## src/rtl/rms_pkg.sv

```systemverilog
// Shared types and widths for the RMS front end (mean_square_acc -> sqrt32).
package rms_pkg;

    // Result handshake state towards sqrt32.
    typedef enum logic [1:0] {
        FREE,
        START,
        WAIT
    } res_state_t;

    // Width of sample - offset: one bit wider than a 16-bit sample.
    localparam int DIFF_W = 17;
    // Width of the squared difference; 65535^2 still fits unsigned.
    localparam int SQ_W   = 32;

    // Accumulator width for a window of 2^log2n squares.
    function automatic int acc_w(input int log2n);
        return 32 + log2n;
    endfunction

endpackage

```

## src/rtl/sq_diff_stage.sv

```systemverilog
// Stages 1-2 of the mean-square path: offset removal, then squaring.
// The valid bit travels alongside the data; clear/reset drop in-flight data.
module sq_diff_stage
    import rms_pkg::*;
#(
    parameter int SAMPLE_W = 16
) (
    input  logic                       CLK,
    input  logic                       RST_n,
    input  logic                       clear,
    input  logic signed [SAMPLE_W-1:0] sample,
    input  logic signed [SAMPLE_W-1:0] offset,
    input  logic                       sample_valid,
    output logic        [SQ_W-1:0]     sq_p2,
    output logic                       vld_p2
);

    logic signed [DIFF_W-1:0] diff_p1_q, diff_p1_d;
    logic                     vld_p1_q, vld_p1_d;
    logic        [SQ_W-1:0]   sq_p2_q, sq_p2_d;
    logic                     vld_p2_q, vld_p2_d;
    logic        [DIFF_W-1:0] mag;

    // Next-state for both stages: subtract on a valid sample, square the magnitude.
    always_comb begin
        vld_p1_d  = sample_valid;
        diff_p1_d = diff_p1_q;
        if (sample_valid) begin
            diff_p1_d = $signed({sample[SAMPLE_W-1], sample})
                      - $signed({offset[SAMPLE_W-1], offset});
        end
        // |diff| is at most 65535, so squaring the magnitude in 32 bits never wraps.
        mag = diff_p1_q[DIFF_W-1] ? $unsigned(-diff_p1_q) : $unsigned(diff_p1_q);
        vld_p2_d = vld_p1_q;
        sq_p2_d  = vld_p1_q ? (SQ_W'(mag) * SQ_W'(mag)) : sq_p2_q;
        if (clear) begin
            vld_p1_d  = 1'b0;
            diff_p1_d = '0;
            vld_p2_d  = 1'b0;
            sq_p2_d   = '0;
        end
    end

    // Pipeline registers for stage 1 (difference) and stage 2 (square).
    always_ff @(posedge CLK or negedge RST_n) begin
        if (!RST_n) begin
            diff_p1_q <= '0;
            vld_p1_q  <= 1'b0;
            sq_p2_q   <= '0;
            vld_p2_q  <= 1'b0;
        end else begin
            diff_p1_q <= diff_p1_d;
            vld_p1_q  <= vld_p1_d;
            sq_p2_q   <= sq_p2_d;
            vld_p2_q  <= vld_p2_d;
        end
    end

    assign sq_p2  = sq_p2_q;
    assign vld_p2 = vld_p2_q;

endmodule

```

## src/rtl/mean_square_acc.sv

```systemverilog
// Mean-square accumulator feeding sqrt32: accumulates 2^LOG2_N squared,
// offset-corrected samples and hands the truncated mean over with a start pulse.
// LOG2_N must lie in 1..8.
module mean_square_acc
    import rms_pkg::*;
#(
    parameter int SAMPLE_W = 16,
    parameter int LOG2_N   = 4
) (
    input  logic                       CLK,
    input  logic                       RST_n,
    input  logic                       clear,
    input  logic signed [SAMPLE_W-1:0] sample,
    input  logic                       sample_valid,
    input  logic signed [SAMPLE_W-1:0] offset,
    output logic        [31:0]         ms_out,
    output logic                       ms_start,
    input  logic                       sqrt_rdy,
    output logic                       busy,
    output logic                       overrun
);

    localparam int ACC_W = acc_w(LOG2_N);

    logic [SQ_W-1:0]   sq_p2;
    logic              vld_p2;

    logic [ACC_W-1:0]  acc_q, acc_d, acc_next;
    logic [LOG2_N-1:0] cnt_q, cnt_d;
    res_state_t        state_q, state_d;
    logic [31:0]       ms_out_q, ms_out_d;
    logic              overrun_q, overrun_d;
    logic              rdy_prev_q, rdy_prev_d;
    logic              done;
    logic              rdy_rise;
    logic [31:0]       mean;

    sq_diff_stage #(
        .SAMPLE_W (SAMPLE_W)
    ) u_sq_diff (
        .CLK          (CLK),
        .RST_n        (RST_n),
        .clear        (clear),
        .sample       (sample),
        .offset       (offset),
        .sample_valid (sample_valid),
        .sq_p2        (sq_p2),
        .vld_p2       (vld_p2)
    );

    // Stage 3 accumulation and the result handshake with sqrt32.
    always_comb begin
        acc_next   = acc_q + ACC_W'(sq_p2);
        mean       = acc_next[LOG2_N +: 32];
        done       = vld_p2 && (&cnt_q);
        rdy_rise   = sqrt_rdy && !rdy_prev_q;

        acc_d      = acc_q;
        cnt_d      = cnt_q;
        state_d    = state_q;
        ms_out_d   = ms_out_q;
        overrun_d  = overrun_q;
        rdy_prev_d = sqrt_rdy;

        // Bubbles leave acc/cnt alone; the closing square restarts the window.
        if (vld_p2) begin
            cnt_d = cnt_q + 1'b1;
            acc_d = done ? '0 : acc_next;
        end

        case (state_q)
            FREE: begin
                if (done) begin
                    ms_out_d = mean;
                    state_d  = START;
                end
            end
            START: begin
                state_d = WAIT;
                if (done) overrun_d = 1'b1;
            end
            WAIT: begin
                // A release coinciding with a new window hands the new result straight over.
                if (rdy_rise && done) begin
                    ms_out_d = mean;
                    state_d  = START;
                end else if (rdy_rise) begin
                    state_d = FREE;
                end else if (done) begin
                    overrun_d = 1'b1;
                end
            end
            default: state_d = FREE;
        endcase

        if (clear) begin
            acc_d      = '0;
            cnt_d      = '0;
            state_d    = FREE;
            ms_out_d   = '0;
            overrun_d  = 1'b0;
        end
    end

    // State, accumulator and result registers.
    always_ff @(posedge CLK or negedge RST_n) begin
        if (!RST_n) begin
            acc_q      <= '0;
            cnt_q      <= '0;
            state_q    <= FREE;
            ms_out_q   <= '0;
            overrun_q  <= 1'b0;
            rdy_prev_q <= 1'b0;
        end else begin
            acc_q      <= acc_d;
            cnt_q      <= cnt_d;
            state_q    <= state_d;
            ms_out_q   <= ms_out_d;
            overrun_q  <= overrun_d;
            rdy_prev_q <= rdy_prev_d;
        end
    end

    assign ms_out   = ms_out_q;
    assign ms_start = (state_q == START);
    assign busy     = (state_q != FREE);
    assign overrun  = overrun_q;

endmodule

```

## config.mk

```make
export PLATFORM = asap7
export DESIGN_NAME = mean_square_acc
export DESIGN_NICKNAME = d
export VERILOG_FILES = /design/src/rtl/rms_pkg.sv /design/src/rtl/sq_diff_stage.sv /design/src/rtl/mean_square_acc.sv
export SDC_FILE = /design/constraint.sdc
export NUM_CORES = 1
export LEC_CHECK = 0
export ABC_CLOCK_PERIOD_IN_PS = 920
export BUFFER_PORTS_ARGS = -buffer_cell BUFx2_ASAP7_75t_R
export CAP_MARGIN = 20
export CELL_PAD_IN_SITES_DETAIL_PLACEMENT = 2
export CELL_PAD_IN_SITES_GLOBAL_PLACEMENT = 2
export CORE_UTILIZATION = 38
export CORNER = BC
export CTS_CLUSTER_DIAMETER = 40
export DETAILED_ROUTE_END_ITERATION = 16
export PLACE_DENSITY = 0.88
export SYNTH_ARGS = -nofsm -noshare
export SYNTH_HDL_FRONTEND = slang
export SYNTH_HIERARCHICAL = 1
export SYNTH_MINIMUM_KEEP_SIZE = 0
export SYNTH_SLANG_ARGS = --single-unit
```

## constraint.sdc

```tcl
# times in ps, capacitances in fF
create_clock -name CLK -period 920 [get_ports CLK]
set_input_delay 138 -clock CLK [delete_from_list [all_inputs] [get_ports CLK]]
set_output_delay 138 -clock CLK [all_outputs]
set_load 2 [all_outputs]
```

==> results of run 1 <==
flip-flops by register name, indices dropped and copies added, names as in the netlist:
| name | count |
|---|---|
| rdy_prev_q | 1 |
| overrun | 1 |
| cnt_q | 4 |
| u_sq_diff/vld_p2 | 1 |
| acc_q | 36 |
| ms_out | 32 |
| state_q | 2 |
| u_sq_diff/sq_p2 | 31 |
| u_sq_diff/vld_p1_q | 1 |
| u_sq_diff/diff_p1_q | 17 |
Yosys cell counts, drive strengths merged (38+ instances only):
master,count
AND2,161
MAJ,76
XNOR2,171
DFFASRHQN,126
NOR2,48
FA,135
BUF,73
OA211,42
OAI21,38
AO21,88
OA21,43
XOR2,73
AND3,76
OR2,42
OR3,55
INV,373
NAND2,97
worst max-delay path: stages (launching register included):
cell,delay [ps]
DFFASRHQNx1,70
AND5x2,47
AND3x1,29
AO32x1,35
NOR2x1,14
BUFx3,28
AND2x2,26
XOR2x2,29
XOR2x2,27
FAx1,31
INVx1,13
FAx1,38
INVx1,14
FAx1,30
INVx1,15
FAx1,31
INVx1,14
FAx1,93
XOR2x2,49
NAND2x1,7
OR2x2,22
OR3x1,21
OA211x2,28
OAI22x1,12
AO21x1,17
AO21x1,17
XNOR2x2,21
AO22x1,16
through the flow:
| step | instance area, um2 | utilization | setup WS [ps] | instances | hold slack (ps) |
|---|---|---|---|---|---|
| 3_3_place_gp | 248 | 0.400 | 129 | 2224 | 38.3 |
| 6_report | 256 | 0.413 | 101 | 2257 | 38.7 |
| 5_1_grt | 256 | 0.413 | 77.3 | 2257 | 39.9 |
| 2_1_floorplan | 243 | - | 175 | 2037 | 36.9 |
| 3_5_place_dp | 248 | 0.400 | 108 | 2224 | 38.4 |
| 4_1_cts | 255 | 0.412 | 97.3 | 2256 | 39.0 |
worst max path at each step:
stage	slack [ps]	cells past startpoint	end
finish	101	27	u_sq_diff/sq_p2[27]$_DFFE_PN0P_
global route	77	27	u_sq_diff/sq_p2[31]$_DFFE_PN0P_
CTS	97	26	u_sq_diff/sq_p2[27]$_DFFE_PN0P_
detailed placement	108	27	u_sq_diff/sq_p2[27]$_DFFE_PN0P_
global placement	129	26	u_sq_diff/sq_p2[27]$_DFFE_PN0P_
floorplan	175	29	u_sq_diff/sq_p2[27]$_DFFE_PN0P_
layout by cell type, fill, tap and decap left out, types with 9 or more instances in the layout:
cell type / n
BUFx2: 70
AOI21x1: 19
TIEHIx1: 126
NOR2x1: 48
XOR2x2: 72
OA211x2: 42
OA21x2: 43
MAJx2: 76
XNOR2x2: 167
INVx1: 371
FAx1: 135
OR3x1: 51
AO22x1: 36
NOR3x1: 9
OAI21x1: 38
AO21x1: 85
OAI22x1: 22
DFFASRHQNx1: 126
AND2x2: 161
AND3x1: 75
NAND2x1: 97
BUFx16f: 17
OR2x2: 36
AO32x1: 25
AND4x1: 20
routing by layer:
| layer | part of all wire | GRT usage | routed length (um) | vias up |
|---|---|---|---|---|
| M1 | - | - | - | 6056 |
| M2 | 0.39 | 0.208 | 2140 | 9969 |
| M3 | 0.55 | 0.211 | 3040 | 586 |
| M4 | 0.052 | 0.0149 | 286 | 40 |
| M5 | 0.0098 | 0.0137 | 54 | 0 |
| M6 | 0 | 0 | 0 | 0 |
| M7 | 0 | 0 | 0 | - |
cell type report:
| cell class | instances | area [um2] | share of cell area |
|---|---|---|---|
| tie | 127 | 5.55 | 0.0217 |
| tap | 184 | 5.37 | 0.0210 |
| clock inverter | 12 | 1.63 | 0.00639 |
| timing repair buffer | 77 | 5.95 | 0.0233 |
| inverter | 373 | 16.3 | 0.0639 |
| sequential | 126 | 47.8 | 0.187 |
| clock buffer | 20 | 5.95 | 0.0233 |
| multi-input combinational | 1338 | 167 | 0.654 |
kinds of logic after synthesis:
group	count (synthesis)	share of synthesized area
compound gates	353	0.176
xor+xnor	244	0.165
fa+ha+maj	211	0.158
buf+inv	446	0.0932
flops	126	0.201
other cells	3	0.000553
simple gates	530	0.205
power by group:
group	leakage [nW]	internal, W	switching [W]
Sequential	13.0	0.000187	0.0000301
Clock	6.93	0.000196	0.000116
Combinational	149	0.00123	0.00139
==> key figures, run 1 <==
Run status
  – Outcome: completed

STA
  – Final slew viol count: 0
  – Slew @ Worst Pin: about 210 ps
  – Rel. slew slack: 0.356
  – Worst clock skew: around 14 ps
  – FMAX: ~1200 MHz
  – Sum Neg Setup Slack: 0 ps
  – Final Hold Fails: 0
  – # setup viols final: 0
  – Final critical-path share of the clock period: 0.890
  – Unrepaired setup endpoints after global routing: no
  – Post-layout minimum cycle time: roughly 820 ps

Worst setup path
  – Crit path capture type: register
  – Worst flop-to-flop path startpoint: u_sq_diff/diff_p1_q[2]$_DFFE_PN0P_
  – Worst-path maximum fanout: 21
  – Setup crit start: u_sq_diff/diff_p1_q[2]$_DFFE_PN0P_
  – Reg2Reg Depth: 27
  – Flop2flop setup slack: 101 ps
  – RR Endpoint: u_sq_diff/sq_p2[27]$_DFFE_PN0P_
  – CP required: a little under 1000 ps
  – Startpoint Class: register
  – Kind of critical path: reg -> reg
  – Worst path arrival time: between 800 and 900 ps

CTS
  – Clock Pin Slew Worst Setup and Hold Paths: 11 ps
  – Worst-skew pair later-pin latency: around 69 ps
  – # Post-CTS Setup Buffers: 0
  – TritonCTS buffer count: 17
  – # hold bufs at CTS: 0
  – Clock buffer depth: 2
  – CTS H-tree depth: 4
  – Clk sinks: between 100 and 150
  – Root Driver: BUFx8
  – TritonCTS clock tree: done
  – Post-CTS resize count: 0

Global routing
  – First-pass GRT wire length: 8.83 mm
  – Largest net degree at the start of global routing: 73
  – Vias in the first global route: 16,700
  – GRT Total Usage: 0.0929
  – Total congestion overflow: 0

Synthesis
  – Dominant cells by area after synthesis: DFFASRHQNx1, FAx1, XNOR2x2, INVx1, AND2x2
  – Yosys top cell area share: 0.201
  – Post-synth ARST share: 1.00
  – Cell variety after synth: 56
  – YS warnings: 33
  – Avg Inst Size Synth: about 0.12 um2
  – Synth Register Bits: 126
  – Seq/Total Area, Yosys: 0.201
  – Top FF cell, synth: DFFASRHQNx1
  – Synthesized cell area: roughly 240 um2
  – Cell taking the most area after synthesis: DFFASRHQNx1
  – Cells after synthesis: around 1,900

Min path
  – Hold EP: ms_out[4]$_DFFE_PN0P_
  – Hold crit path type: reg -> reg
  – Hold path startpoint: ms_out[4]$_DFFE_PN0P_
  – Worst Hold Depth: 1

Route
  – Initial DRC count: ~500
  – Via Count: 16,700
  – DRC: 0
  – Routed Wire Length: 5.51 mm
  – Vias/cell: approximately 7.4
  – First-pass DRT Iterations: 4
  – Wire per inst: roughly 2.4 um
  – Antenna-violating nets left: 0

Placement
  – IO Port Bufs: 71
  – Final RePlAce weighted congestion: ~0.56
  – Dpl hpwl: around 4.5 mm

Power
  – VDD IR max: about 6.4 mV
  – P per Cell Area: about 12,000 mW/mm2
  – P_leak: 169 nW
  – Design Power: 0.00315 W

Run
  – Max-cap violations: 0

Floorplan
  – FP Rows: slightly above 90
  – Effective utilization at floorplan: 0.383
  – Die W: between 20 and 30 um
  – Core area: 620 um2
  – Die ar.: 728 um2
  – Die Span Y: between 20 and 30 um
  – IO Count: 72

Cells and area
  – Fill count: between 3,000 and 4,000
  – Total Nets Final: approximately 2,200
  – Share of cells above drive strength 1: 0.361
  – Area delta synth->final: 7.83%
  – Antenna fix cells: 0
No activity file was read; power rests on OpenSTA's default activity.
==> inputs of run 2 (changes only) <==
--- a/config.mk
+++ b/config.mk
@@ -10,11 +10,11 @@
 export CAP_MARGIN = 20
 export CELL_PAD_IN_SITES_DETAIL_PLACEMENT = 2
 export CELL_PAD_IN_SITES_GLOBAL_PLACEMENT = 2
-export CORE_UTILIZATION = 38
+export CORE_UTILIZATION = 42
 export CORNER = BC
 export CTS_CLUSTER_DIAMETER = 40
 export DETAILED_ROUTE_END_ITERATION = 16
-export PLACE_DENSITY = 0.88
+export PLACE_DENSITY = 0.94
 export SYNTH_ARGS = -nofsm -noshare
 export SYNTH_HDL_FRONTEND = slang
 export SYNTH_HIERARCHICAL = 1
==> run 2 against run 1 <==
Largest cell class unchanged. Critical path type unchanged. First-iteration DRC count is 18% lower. Worst setup slack worse by 9.9 ps. Critical path depth shrank 1. Sequential power about the same. Clock skew decreased by 3.9 ps. Hold slack improved by 0.14 ps. Via count fell by 0.20%. Wire length is 2.5% higher. Utilization increased by 4.6 points. Sequential share of layout area is essentially flat. Register-to-register slack got worse by 9.9 ps. Clock power fell by 2%.
==> key figures, run 2 (synthesis results as in run 1) <==
Route
  – DRC: 0
  – M3 WL: 3.18 mm
  – Initial DRC count: around 400
  – Top layer reached by signal wires: M5
  – WL M4: between 200 and 300 um
  – Routed Wire Length: about 5.7 mm
  – First-pass DRT Iterations: 4
  – Antenna-violating nets left: 0
  – Vias/cell: about 7.4
  – Wire per inst: 2.52 um
  – Via Count: roughly 17,000
  – M2 wire length: roughly 2.1 mm

Global routing
  – Total congestion overflow: 0
  – Vias in the first global route: approximately 17,000
  – First-pass GRT wire length: 8.99 mm
  – GRT Total Usage: 0.104
  – Largest net degree at the start of global routing: 71

Cells and area
  – Largest reg by FF count: acc_q
  – Commonest non-fill, non-tap cell in the layout: INVx1
  – Area delta synth->final: 7.61%
  – Final core occ: 0.458
  – Max reg flops: 36
  – Total Nets Final: 2,231
  – Most frequent cells in the layout: INVx1, XNOR2x2, AND2x2
  – Non-Filler Instances: approximately 2,200
  – Final instance area: 255 um2
  – Fill count: 3,581
  – Share of cells above drive strength 1: 0.361
  – Antenna fix cells: 0

STA
  – Worst clock skew: between 10 and 15 ps
  – Final critical-path share of the clock period: 0.900
  – Rel. slew slack: 0.288
  – Slew @ Worst Pin: ~230 ps
  – Final slew viol count: 0
  – # setup viols final: 0
  – Unrepaired setup endpoints after global routing: no
  – Sum Neg Setup Slack: 0 ps
  – Post-layout minimum cycle time: 828 ps
  – Final Hold Fails: 0
  – FMAX: approximately 1200 MHz

Min path
  – Hold crit path type: reg -> reg

Worst setup path
  – Slowest cell on crit path: FAx1
  – Worst-path maximum fanout: 21
  – Delay-heaviest family, CP: adder cells
  – Crit path capture type: register
  – Worst path arrival time: 871 ps
  – WP buf/inv: 5
  – Largest stage delay, worst path: between 90 and 100 ps
  – CP required: just under 1000 ps
  – Startpoint Class: register
  – Kind of critical path: reg -> reg

Power
  – P_leak: ~170 nW
  – Design Power: between 0.003 and 0.004 W
  – P per Cell Area: roughly 12,000 mW/mm2
  – VDD IR max: between 6 and 7 mV

Placement
  – IO Port Bufs: 71
  – DP Area: between 200 and 250 um2
  – Final RePlAce weighted congestion: 0.582
  – Dpl cells: 2,214
  – Dpl hpwl: between 4 and 5 mm

Floorplan
  – IO Count: 72
  – Die W: about 26 um
  – Die Span Y: approximately 26 um
  – Core area: roughly 560 um2
  – Die ar.: 664 um2
  – FP Rows: between 80 and 90
  – Effective utilization at floorplan: 0.426

CTS
  – # Post-CTS Setup Buffers: 0
  – TritonCTS clock tree: done
  – TritonCTS buffer count: 17
  – Root Driver: BUFx8
  – CTS H-tree depth: 4
  – Worst-skew pair later-pin latency: between 60 and 70 ps
  – Clock buffer depth: 2
  – Clock Pin Slew Worst Setup and Hold Paths: around 9.7 ps
  – # hold bufs at CTS: 0
  – Post-CTS resize count: 0
  – Clk sinks: about 130

Run status
  – Outcome: completed

Run
  – Max-cap violations: 0
## run 2: changes by cell type in the layout (fill, tap and decap cells not counted), sizes merged
| cell | before | now |
|---|---|---|
| CKINVDC | 2 | 3 |
| INV | 383 | 382 |
| BUF | 97 | 95 |
## run 2: area by class of cell
| cell class | instances | area (um2) | area share |
|---|---|---|---|
| Tie cell | 127 | 5.55 | 0.0218 |
| Clock inverter | 12 | 1.85 | 0.00726 |
| Sequential cell | 126 | 47.8 | 0.187 |
| Inverter | 373 | 16.3 | 0.0640 |
| Tap cell | 174 | 5.07 | 0.0199 |
| Multi-Input combinational cell | 1338 | 167 | 0.655 |
| Clock buffer | 19 | 5.77 | 0.0226 |
| Timing Repair Buffer | 76 | 5.69 | 0.0223 |
## run 2: stage by stage
step	setup WS, ps	hold WS [ps]
floorplan	175	36.9
global placement	130	38.1
CTS	96.9	38.8
detailed placement	104	38.6
global route	67.2	39.7
finish	91.5	38.8
## run 2: per-layer routing
layer | global-route usage | vias to the layer above
M7 | 0 | -
M6 | 0 | 0
M5 | 0.0161 | 0
M4 | 0.0164 | 64
M3 | 0.243 | 650
M2 | 0.223 | 9855
M1 | - | 6048
## run 2: final timing paths
check | start | end | slack [ps] | cells after the start
hold / removal | ms_out[12]$_DFFE_PN0P_ | ms_out[12]$_DFFE_PN0P_ | 39 | 1
min in group asynchronous | RST_n | ms_out[30]$_DFFE_PN0P_ | 90 | 1
setup reg to reg | u_sq_diff/diff_p1_q[2]$_DFFE_PN0P_ | u_sq_diff/sq_p2[27]$_DFFE_PN0P_ | 92 | 26
max in group asynchronous | RST_n | u_sq_diff/diff_p1_q[16]$_DFFE_PN0P_ | 709 | 2
hold reg to reg | ms_out[12]$_DFFE_PN0P_ | ms_out[12]$_DFFE_PN0P_ | 39 | 1
setup / recovery | u_sq_diff/diff_p1_q[2]$_DFFE_PN0P_ | u_sq_diff/sq_p2[27]$_DFFE_PN0P_ | 92 | 26
## run 2: power breakdown
| group | switching (W) | total, W | internal, W |
|---|---|---|---|
| Combinational | 0.00140 | 0.00263 | 0.00123 |
| Clock | 0.000115 | 0.000306 | 0.000191 |
| Sequential | 0.0000302 | 0.000218 | 0.000187 |
| Total | 0.00155 | 0.00315 | 0.00161 |
==> inputs of run 3 (changes only) <==
--- a/config.mk
+++ b/config.mk
@@ -5,6 +5,7 @@
 export SDC_FILE = /design/constraint.sdc
 export NUM_CORES = 1
 export LEC_CHECK = 0
+export ABC_AREA = 1
 export ABC_CLOCK_PERIOD_IN_PS = 920
 export BUFFER_PORTS_ARGS = -buffer_cell BUFx2_ASAP7_75t_R
 export CAP_MARGIN = 20
@@ -14,7 +15,7 @@
 export CORNER = BC
 export CTS_CLUSTER_DIAMETER = 40
 export DETAILED_ROUTE_END_ITERATION = 16
-export PLACE_DENSITY = 0.94
+export PLACE_DENSITY = 0.95
 export SYNTH_ARGS = -nofsm -noshare
 export SYNTH_HDL_FRONTEND = slang
 export SYNTH_HIERARCHICAL = 1
==> run 3 against run 2 <==
Global-route usage is 1.1 points higher. Sequential share of layout area is 0.082 points lower. Wire length is 9.3% higher. Clock skew is 0.63 ps higher. First-iteration DRC count is 14% lower. Hold slack better by 0.17 ps. Die area is 0.17% lower.
==> key figures, run 3 <==
Worst setup path
  – Critical Path End: u_sq_diff/sq_p2[29]$_DFFE_PN0P_
  – RR Endpoint: u_sq_diff/sq_p2[29]$_DFFE_PN0P_
  – Startpoint Class: register
  – Worst path most repeated cell: INVx1
  – Worst path arrival time: ~870 ps
  – Crit path capture type: register
  – Reg2Reg Depth: 31
  – Setup crit start: u_sq_diff/diff_p1_q[16]$_DFFE_PN0P_
  – Largest stage delay, worst path: about 85 ps
  – CP required: around 960 ps
  – Flop2flop setup slack: about 96 ps
  – Kind of critical path: reg -> reg
  – Slowest cell on crit path: DFFASRHQNx1
  – Worst flop-to-flop path startpoint: u_sq_diff/diff_p1_q[16]$_DFFE_PN0P_
  – Worst-path maximum fanout: 12

CTS
  – TritonCTS clock tree: done
  – Clock buffer depth: 2
  – CTS H-tree depth: 4
  – Clk sinks: approximately 130
  – Worst-skew pair later-pin latency: 65 ps
  – # Post-CTS Setup Buffers: 0
  – TritonCTS buffer count: 17
  – # hold bufs at CTS: 0
  – Post-CTS resize count: 0
  – Root Driver: BUFx8
  – Clock Pin Slew Worst Setup and Hold Paths: about 10 ps

Synthesis
  – Top FF cell, synth: DFFASRHQNx1
  – Most frequent cells after synthesis: INVx1, NOR2x1, XOR2x2
  – Most numerous cell in the Yosys netlist: INVx1
  – Dominant cells by area after synthesis: DFFASRHQNx1, FAx1, XOR2x2, INVx1, NOR2x1
  – Synthesized cell area: 237 um2
  – Yosys top cell area share: 0.202
  – Cells after synthesis: 2,002
  – Cell variety after synth: a little under 50
  – YS warnings: 33
  – Seq/Total Area, Yosys: 0.202
  – Synth Register Bits: between 100 and 150
  – Avg Inst Size Synth: 0.118 um2
  – Cell taking the most area after synthesis: DFFASRHQNx1
  – Post-synth ARST share: 1.00

STA
  – Slew @ Worst Pin: roughly 200 ps
  – Sum Neg Setup Slack: 0 ps
  – # setup viols final: 0
  – FMAX: approximately 1200 MHz
  – Final Hold Fails: 0
  – Unrepaired setup endpoints after global routing: no
  – Worst clock skew: around 11 ps
  – Post-layout minimum cycle time: 824 ps
  – Rel. slew slack: 0.389
  – Final critical-path share of the clock period: 0.895
  – Final slew viol count: 0

Power
  – Combinational power share: 0.718
  – Clock network power share: 0.162
  – Seq pwr share: 0.120
  – P per Cell Area: approximately 7500 mW/mm2
  – Net Switching: 0.000955 W
  – Switching share of power: 0.499
  – Pint: approximately 0.00096 W
  – P_leak: roughly 160 nW
  – Design Power: between 0.0015 and 0.002 W
  – VDD IR max: ~3.1 mV

Placement
  – Dpl hpwl: roughly 5.1 mm
  – IO Port Bufs: 71
  – Final RePlAce weighted congestion: around 0.60

Floorplan
  – Die ar.: about 660 um2
  – Die W: 25.7 um
  – Core area: 557 um2
  – FP Rows: between 80 and 90
  – Die Span Y: about 26 um
  – Effective utilization at floorplan: 0.425
  – IO Count: just over 70

Min path
  – Hold crit path type: reg -> reg

Global routing
  – First-pass GRT wire length: 9.67 mm
  – Vias in the first global route: around 18,000
  – Total congestion overflow: 0
  – GRT Total Usage: 0.115
  – Largest net degree at the start of global routing: 68

Run status
  – Outcome: completed

Route
  – Antenna-violating nets left: 0
  – Routed Wire Length: 6.18 mm
  – Wire per inst: between 2 and 3 um
  – Initial DRC count: roughly 350
  – Via Count: 17,100
  – First-pass DRT Iterations: 4
  – DRC: 0
  – Vias/cell: around 7.2

Cells and area
  – Fill count: about 3,700
  – Area delta synth->final: 8.28%
  – Share of cells above drive strength 1: 0.260
  – Total Nets Final: around 2,400
  – Most frequent cells in the layout: INVx1, NOR2x1, XOR2x2
  – Max reg flops: 36
  – Largest reg by FF count: acc_q
  – Antenna fix cells: 0
  – Commonest non-fill, non-tap cell in the layout: INVx1

Run
  – Max-cap violations: 0
[run 3: cell types whose count changed after synthesis, moves of 32 or more]
cell and delta:
OA211x2 -39, OR3x1 -49, BUFx2 -32, AND3x1 -54, XOR2x2 +75, INVx1 +84, AOI21x1 +77, XNOR2x2 -132
NOR2x1 +145, MAJx2 -57, OAI21x1 +71
[run 3: logic make-up after synthesis]
kind of cell             share of synthesized area
AO/OA/AOI/OAI                                0.217
XOR/XNOR                                     0.137
adder cells (fa/ha/maj)                      0.127
buffers and inverters                        0.106
flip-flops                                   0.202
other                                     0.000554
AND/OR/NAND/NOR                              0.211
[run 3: worst max-delay path: cells and delay by family, from the launching register on]
| family | cells | cell delay, ps |
|---|---|---|
| xor+xnor | 3 | 87 |
| compound gates | 11 | 195 |
| fa+ha+maj | 5 | 180 |
| buf+inv | 8 | 149 |
| simple gates | 4 | 96 |
| flops | 1 | 85 |
[run 3: how the worst min path moves through the flow]
stage	from	end	depth (start not counted)
after floorplan	u_sq_diff/sq_p2[7]$_DFFE_PN0P_	u_sq_diff/sq_p2[7]$_DFFE_PN0P_	1
after global placement	u_sq_diff/sq_p2[7]$_DFFE_PN0P_	u_sq_diff/sq_p2[7]$_DFFE_PN0P_	1
after detailed placement	u_sq_diff/sq_p2[29]$_DFFE_PN0P_	u_sq_diff/sq_p2[29]$_DFFE_PN0P_	1
after CTS	u_sq_diff/sq_p2[29]$_DFFE_PN0P_	u_sq_diff/sq_p2[29]$_DFFE_PN0P_	1
after global routing	u_sq_diff/sq_p2[29]$_DFFE_PN0P_	u_sq_diff/sq_p2[29]$_DFFE_PN0P_	1
final	u_sq_diff/sq_p2[29]$_DFFE_PN0P_	u_sq_diff/sq_p2[29]$_DFFE_PN0P_	1
[run 3: through the flow]
stage / area [um2] / util / instances / hold slack, ps / worst slack [ps]
floorplan: 242 / - / 2126 / 36.4 / 206
global placement: 249 / 0.448 / 2334 / 38.1 / 136
detailed placement: 249 / 0.448 / 2334 / 38.6 / 109
CTS: 256 / 0.460 / 2364 / 39.3 / 97.7
global route: 256 / 0.460 / 2364 / 40.6 / 67.7
finish: 256 / 0.460 / 2364 / 39.0 / 96.2
[run 3: metal layers]
metal,track usage,wire [um],vias up
M1,-,-,6100
M2,0.235,2130,10200
M3,0.274,3570,788
M4,0.0221,398,85
M5,0.0175,88,0
M6,0,0,0
M7,0,0,-
[run 3: power groups by stage]
stage	registers [W]	logic (W)	clock network, W
2_1_floorplan	0.000225	0.00122	0
3_3_place_gp	0.000230	0.00132	0
3_5_place_dp	0.000231	0.00137	0
4_1_cts	0.000230	0.00137	0.000314
5_1_grt	0.000232	0.00143	0.000322
6_report	0.000230	0.00137	0.000310
[run 3: layout make-up]
type / instances / area, um2 / area share
well taps: 174 / 5.07 / 0.0198
clock inverters: 3 / 0.262 / 0.00102
tie cells: 127 / 5.55 / 0.0217
clock buffers: 27 / 6.78 / 0.0265
inverters: 477 / 21.4 / 0.0833
multi-input cells: 1353 / 164 / 0.639
repair buffers: 77 / 5.72 / 0.0223
flip-flops and latches: 126 / 47.8 / 0.186
